[config.mk]
export PLATFORM = asap7
export DESIGN_NAME = mmio_out_port
export DESIGN_NICKNAME = d
export VERILOG_FILES = /design/src/rtl/mmio_out_port.sv
export SDC_FILE = /design/constraint.sdc
export NUM_CORES = 1
export LEC_CHECK = 0
export BUFFER_PORTS_ARGS = -buffer_cell BUFx2_ASAP7_75t_R
export CAP_MARGIN = 20
export CORE_MARGIN = 2.5
export CORE_UTILIZATION = 65
export CORNER = TC
export CTS_BUF_LIST = BUFx16f_ASAP7_75t_R
export DETAILED_ROUTE_END_ITERATION = 10
export PLACE_DENSITY = 0.95
export SLEW_MARGIN = 20
export SYNTH_ARGS = -nofsm -noshare
export SYNTH_HDL_FRONTEND = slang
export SYNTH_SLANG_ARGS = --single-unit
[constraint.sdc]
# times in ps, capacitances in fF
create_clock -name clk -period 670 [get_ports clk]
set_clock_uncertainty 15 [all_clocks]
set_input_delay 100.5 -clock clk [delete_from_list [all_inputs] [get_ports clk]]
set_output_delay 100.5 -clock clk [all_outputs]
set_load 0.5 [all_outputs]
[src/rtl/mmio_out_port.sv]
// Memory-mapped output port: stores to TXDATA queue words in a FIFO that drains
// over a valid/ready stream; loads return status, control and a sent-word count.
module mmio_out_port #(
   parameter logic [31:0] BASE_ADDR = 32'hFFFF_0000,
   parameter int          DEPTH     = 8
) (
   input  logic        clk,
   input  logic        reset,
   input  logic        we,
   input  logic [31:0] a,
   input  logic [31:0] wd,
   output logic [31:0] rd,
   output logic        sel,
   output logic [31:0] out_data,
   output logic        out_valid,
   input  logic        out_ready
);

   localparam int AW = $clog2(DEPTH);
   localparam int CW = AW + 1;
   localparam logic [AW-1:0] PTR_ONE  = AW'(1);
   localparam logic [CW-1:0] CNT_ONE  = CW'(1);
   localparam logic [CW-1:0] CNT_FULL = CW'(DEPTH);

   localparam logic [1:0] REG_TXDATA = 2'd0;
   localparam logic [1:0] REG_STATUS = 2'd1;
   localparam logic [1:0] REG_CTRL   = 2'd2;
   localparam logic [1:0] REG_SENT   = 2'd3;

   logic [31:0]   mem_r [DEPTH];
   logic [AW-1:0] head_r;
   logic [AW-1:0] tail_r;
   logic [CW-1:0] count_r;
   logic          ovf_r;
   logic          en_r;
   logic [31:0]   sent_r;

   logic          wr_s;
   logic          empty_s;
   logic          full_s;
   logic          push_req_s;
   logic          push_s;
   logic          pop_s;
   logic          flush_s;
   logic          ovf_set_s;
   logic          ovf_clr_s;
   logic          en_wr_s;
   logic [31:0]   status_s;
   logic          unused_s;

   assign sel        = (a[31:4] == BASE_ADDR[31:4]);
   assign wr_s       = we && sel;
   assign empty_s    = (count_r == {CW{1'b0}});
   assign full_s     = (count_r == CNT_FULL);
   assign out_valid  = en_r && !empty_s;
   assign out_data   = mem_r[head_r];
   assign pop_s      = out_valid && out_ready;
   assign push_req_s = wr_s && (a[3:2] == REG_TXDATA);
   assign en_wr_s    = wr_s && (a[3:2] == REG_CTRL);
   assign flush_s    = en_wr_s && wd[1];
   // A full FIFO still accepts a word when the head leaves in the same cycle.
   assign push_s     = push_req_s && !flush_s && (!full_s || pop_s);
   assign ovf_set_s  = push_req_s && !flush_s && full_s && !pop_s;
   assign ovf_clr_s  = wr_s && (a[3:2] == REG_STATUS) && wd[2];
   assign unused_s   = ^a[1:0];

   // STATUS register image.
   always_comb begin
      status_s           = 32'd0;
      status_s[8 +: CW]  = count_r;
      status_s[3]        = en_r;
      status_s[2]        = ovf_r;
      status_s[1]        = full_s;
      status_s[0]        = empty_s;
   end

   // Load data mux; zero outside the window.
   always_comb begin
      rd = 32'd0;
      if (sel) begin
         case (a[3:2])
            REG_STATUS: rd = status_s;
            REG_CTRL:   rd = {31'd0, en_r};
            REG_SENT:   rd = sent_r;
            default:    rd = 32'd0;
         endcase
      end else begin
         rd = 32'd0;
      end
   end

   // FIFO storage, deliberately not reset.
   always_ff @(posedge clk) begin
      if (push_s) begin
         mem_r[tail_r] <= wd;
      end
   end

   // Pointers, count, control and counters; flush overrides push and pop.
   always_ff @(posedge clk) begin
      if (reset) begin
         head_r  <= {AW{1'b0}};
         tail_r  <= {AW{1'b0}};
         count_r <= {CW{1'b0}};
         ovf_r   <= 1'b0;
         en_r    <= 1'b0;
         sent_r  <= 32'd0;
      end else begin
         if (pop_s) begin
            sent_r <= sent_r + 32'd1;
         end
         if (flush_s) begin
            head_r  <= {AW{1'b0}};
            tail_r  <= {AW{1'b0}};
            count_r <= {CW{1'b0}};
         end else begin
            if (push_s) begin
               tail_r <= tail_r + PTR_ONE;
            end
            if (pop_s) begin
               head_r <= head_r + PTR_ONE;
            end
            case ({push_s, pop_s})
               2'b10:   count_r <= count_r + CNT_ONE;
               2'b01:   count_r <= count_r - CNT_ONE;
               default: count_r <= count_r;
            endcase
         end
         if (ovf_set_s) begin
            ovf_r <= 1'b1;
         end else if (ovf_clr_s) begin
            ovf_r <= 1'b0;
         end
         if (en_wr_s) begin
            en_r <= wd[0];
         end
      end
   end

endmodule

Word-level counts from Yosys, hierarchy flattened
Memory sizes are Yosys's and may differ from the RTL's. A register that Yosys moved wholly into a read port is not among the register bits. Index checks and enable logic that the tools add are counted.

Memories: 1. Register bits after elaboration: 44. Bits in writable memories: 256. Output and inout port bits: 66. Bits of input ports: 68.

Memories: mem_r (words 8, bits a word 32, read ports 1, clocked after Yosys merged registers in 1, write ports 1, line 30) `logic [31:0] mem_r [DEPTH];`.

Reduce and logical (&&, ||, !) cells: 22. $add $sub $neg: 5. Muxes and demuxes: 9. Equal/unequal tests: 7.

Operators with widths (count): 32-bit case mux with 3 select lines (1); 32-bit by 1-bit adder with 32-bit output, second input constant (1); 32-bit 2-to-1 mux (1); 28-bit equality test, second input constant (1); 1-bit logical AND (12); 4-bit case mux with 2 select lines (1); 3-bit by 1-bit adder with 3-bit output, second input constant (2); 2-bit equality test, second input constant (3); 3-bit 2-to-1 mux (2); 4-bit by 1-bit adder with 4-bit output, second input constant (1); 2-bit by 1-bit equality test with 1-bit output, second input constant (2); 4-bit equality test, second input constant (1); 1-bit logical NOT (4); 4-bit logical NOT (1); 1-bit 2-to-1 mux (4); 2-bit nonzero test (2); 4-bit by 1-bit subtractor with 4-bit output, second input constant (1); 2-bit logical NOT (1); 2-bit OR reduction (1); 1-bit logical OR (1).

Longest topological paths before layout
Depth after elaboration: 9. Depth in mapped cells: 9. Mapped depth without buffers: 8.

Worst setup path before layout
No wires, ideal clock.

Path kind: input -> output. Start: input a[19]. End: output rd[12]. Data arrival time: 337.7 ps. Stages on the path: 7. Setup slack: 216.8 ps. Required time: 554.5 ps. Cell sequence: AND4x1 > AND5x1 > AND4x1 > AND2x2 > NAND2x1 > BUFx2 > NOR2x1.

Longest elaborated chain between the ends: 2.

RTL lines: start: declaration (line 10) `input logic [31:0] a,`; 28-bit equality test (line 51) `assign sel = (a[31:4] == BASE_ADDR[31:4]);`; 32-bit 2-to-1 mux (line 80) `if (sel) begin`; end: declaration (line 12) `output logic [31:0] rd,`.

No other way between the ends.

==> results list <==
- The run finished with clean final reports.
- Cell row count: 65
- Once layout is complete, the utilization of the core stands at approximately 71%.
* DRC violation total after the first TritonRoute iteration: 309
- Reg2reg setup slack: approximately 210 ps
* Critical path endpoint category: output port
* Overall fraction of global-route tracks in use: about 9%
- Sequential elements use 42.52% of the synthesized area.
- Fill cells in the final layout number around 1400.
- End of the worst register-to-register path: mem_r[2][21]
- In this design, the stage delay of the slowest critical-path cell is ~100 ps.
- The number of nets handed over by synthesis was about 1700.
* Cell Chain, Critical Path: BUFx6f > OA211x2 > OR3x1 > OA21x2 > BUFx2
- Maximum number of pins on one net before global-route repair: ~160
- Clock transition at path regs: around 17 ps
- Die Footprint: 523.4 um2
- First-pass GRT wire length: around 6300 um
* Via density: ~7.6
- Routability cong.: around 0.53
- Global routing consumed, on the M4 layer, under 10% of the routing resources.
- For this run, the detailed router's first-pass iteration total came to 4.
- Crit path required time: about 550 ps
- Counting every instance in the synthesized netlist gives 1636.
- In this run the mean area of a mapped cell was 0.1270 um2.
- Initial core utilization: 66.44%
* Element type at the critical path start: flip-flop
- Worst slew slack as a fraction of its limit: a little under an eighth
* Routing usage on M2: approximately a fifth
- The synthesized netlist contains 35 unique library cells.
* Predominant post-synthesis flop cell: DFFHQNx1_ASAP7_75t_R
- M3 routing resource usage after global routing: about 18%
- H-tree levels: 1
- Setup-failing EPs final: 0
- Crit path setup slack, layout: ~120 ps
- Half-perimeter wire length after detailed placement: between 2000 and 2500 um
- Counting the buffers created by CTS gives 17.
- Setup repair after global routing left no endpoint under its margin.
- Worst setup path category: reg -> out
- In this run the worst path has a maximum fanout of between 100 and 150.
- TritonCTS clock tree: built
- Die height: between 20 and 25 um
* Post-layout min period: about 550 ps
- Vias: about 14000
- Resize count post-CTS: 0
* Total cell area at the placement stage: approximately 210 um2
- Post-CTS Repair Setup Buffers: 0
- At the placement stage, the worst setup path has a slack of ~150 ps.
- In this run the clock root is driven by a BUFx16f_ASAP7_75t_R.
- Die X: between 20 and 25 um
- Critical-path cell with the highest stage delay: OA211x2_ASAP7_75t_R
- Worst Tran Pin Value: about 280 ps
* Number of buffer cells added on primary ports: roughly 130
- Data arrives at the worst endpoint at ~430 ps.
- For this design the ratio of total power to cell area is approximately 4200 mW/mm2.
- After detailed routing, the number of remaining DRC violations is 0.
* Final Cycle Share: approximately four fifths
- Max-cap violations in this run came to 0.
- Dividing the detail-routed wire length by the instance count gives 2.180 um.
- In this run the cell area of the synthesized design comes to between 200 and 250 um2.
* Insertion delay to the later sink of the worst-skew pair: 74 ps
- Summed over all layers, the routed wires come to ~4000 um.
- Final instance area: about 220 um2
- Number of warnings issued by yosys: 1
* Std-Cell Core Area: about 310 um2
* FF-to-FF Start: count_r[2]
- Via count of the first global-routing pass: ~13000
* Num ports: 134
* Number of nets with antenna violations after detailed routing: 0
- Worst-case clock buffer depth: 3
* Hold-fix buffers at CTS: 0
* GRT busiest layer: M2
- In the synthesized netlist the async set-or-reset flop fraction comes to 0%.
- Final max-slew violation count: 0
- The worst-case IR drop observed on VDD is ~2.6 mV.
* Total negative slack for setup checks: 0 ps
- The total count of hold-check failures in the final report is 0.
- After global routing the overflow that remains totals 0.
- Fraction of layout instances using a drive strength above 1: approximately 28%
- The most critical setup path has its endpoint at out_data[20].
* Synth-to-layout area growth: 6.196%
- In the final design database the tool counted approximately 1800 nets.
- After synthesis the netlist holds a flip-flop and latch count of approximately 300.
- The number of antenna diodes in the final layout is 0.
* Worst Reg-to-Reg Cells: 7
- Hold WC Path Type: in -> reg
- LEAKAGE: about 230 nW
- The clock drives roughly 300 sinks.
- Based on the critical path, the design can be clocked at up to 1822 MHz.
-- metal layers --
| layer | part of all wire [%] | wire (um) |
|---|---|---|
| M7 | 0 | 0 |
| M6 | 0 | 0 |
| M5 | 4.5 | 179 |
| M4 | 13 | 518 |
| M3 | 49 | 1959 |
| M2 | 33 | 1327 |
-- kinds of logic after synthesis --
kind of cell | synth area share [%]
AO/OA/AOI/OAI | 23.51
XOR/XNOR | 1.621
adder cells (fa/ha/maj) | 0.09824
buffers and inverters | 7.017
flip-flops | 42.52
AND/OR/NAND/NOR | 25.23
-- through the flow --
step / total power [mW] / hold WS [ps] / cells
6_report: 0.9198 / 31.78 / 1828
2_1_floorplan: 0.5573 / 40.94 / 1636
3_3_place_gp: 0.5696 / 43.94 / 1796
3_5_place_dp: 0.5700 / 43.55 / 1796
4_1_cts: 0.9214 / 28.46 / 1826
5_1_grt: 0.9342 / 31.98 / 1828
-- report_power, final --
group / total (mW) / internal (mW) / switching (mW)
clock network: 0.368 / 0.182 / 0.185
logic: 0.0177 / 0.00626 / 0.0113
registers: 0.534 / 0.534 / 0.00000000350
total: 0.920 / 0.723 / 0.196
-- placed cells by master, fill, tap and decap left out, drive strengths merged, types with 28 or more instances in the layout --
cell type  instances
INV              133
NOR2             221
NAND2            185
OA211            104
BUF              167
OR3               49
OA21             104
AO21             226
OAI21             42
DFFHQN           303
AND3              28
OR2               40
-- worst min path at each step --
stage / startpoint / endpoint / slack, ps / cells past startpoint
6_report: reset / ovf_r / 32 / 2
5_1_grt: reset / ovf_r / 32 / 2
4_1_cts: reset / ovf_r / 28 / 2
3_5_place_dp: sent_r[13] / sent_r[13] / 44 / 1
3_3_place_gp: sent_r[13] / sent_r[13] / 44 / 1
2_1_floorplan: sent_r[13] / sent_r[13] / 41 / 1
-- layout make-up --
type,count,area (um2),share of cell area [%]
multi-input combinational,1095,104.8,47.52
sequential,303,88.41,40.07
tap,130,3.791,1.718
inverter,120,5.278,2.392
timing repair buffer,150,11.97,5.425
clock inverter,13,0.9040,0.4097
clock buffer,17,5.453,2.471
-- worst max-delay path: cells and delay by family, from the launching register on --
family / cells / cell delay (ps)
flops: 1 / 74
simple gates: 1 / 32
compound gates: 2 / 117
buf+inv: 2 / 61
-- sequential cells by signal, indices dropped and copies added (netlist names), named ones only --
name,count
count_r,4
en_r,1
head_r,3
sent_r,32
tail_r,3
ovf_r,1
mem_r,256
-- synthesized netlist by cell type (16+ instances only) --
cell type / instances / area (um2)
DFFHQNx1_ASAP7_75t_R: 303 / 88.35
OA21x2_ASAP7_75t_R: 104 / 10.61
AND3x1_ASAP7_75t_R: 26 / 2.274
AND2x2_ASAP7_75t_R: 24 / 2.100
AO21x1_ASAP7_75t_R: 226 / 19.77
XOR2x2_ASAP7_75t_R: 16 / 2.566
NOR2x1_ASAP7_75t_R: 221 / 19.33
BUFx3_ASAP7_75t_R: 19 / 1.662
OR3x1_ASAP7_75t_R: 49 / 4.287
BUFx2_ASAP7_75t_R: 93 / 6.780
OR2x2_ASAP7_75t_R: 39 / 3.412
NAND2x1_ASAP7_75t_R: 185 / 16.18
INVx1_ASAP7_75t_R: 119 / 5.205
OA211x2_ASAP7_75t_R: 104 / 12.13
OAI21x1_ASAP7_75t_R: 42 / 4.899
Power figures use the tool's default switching activity.
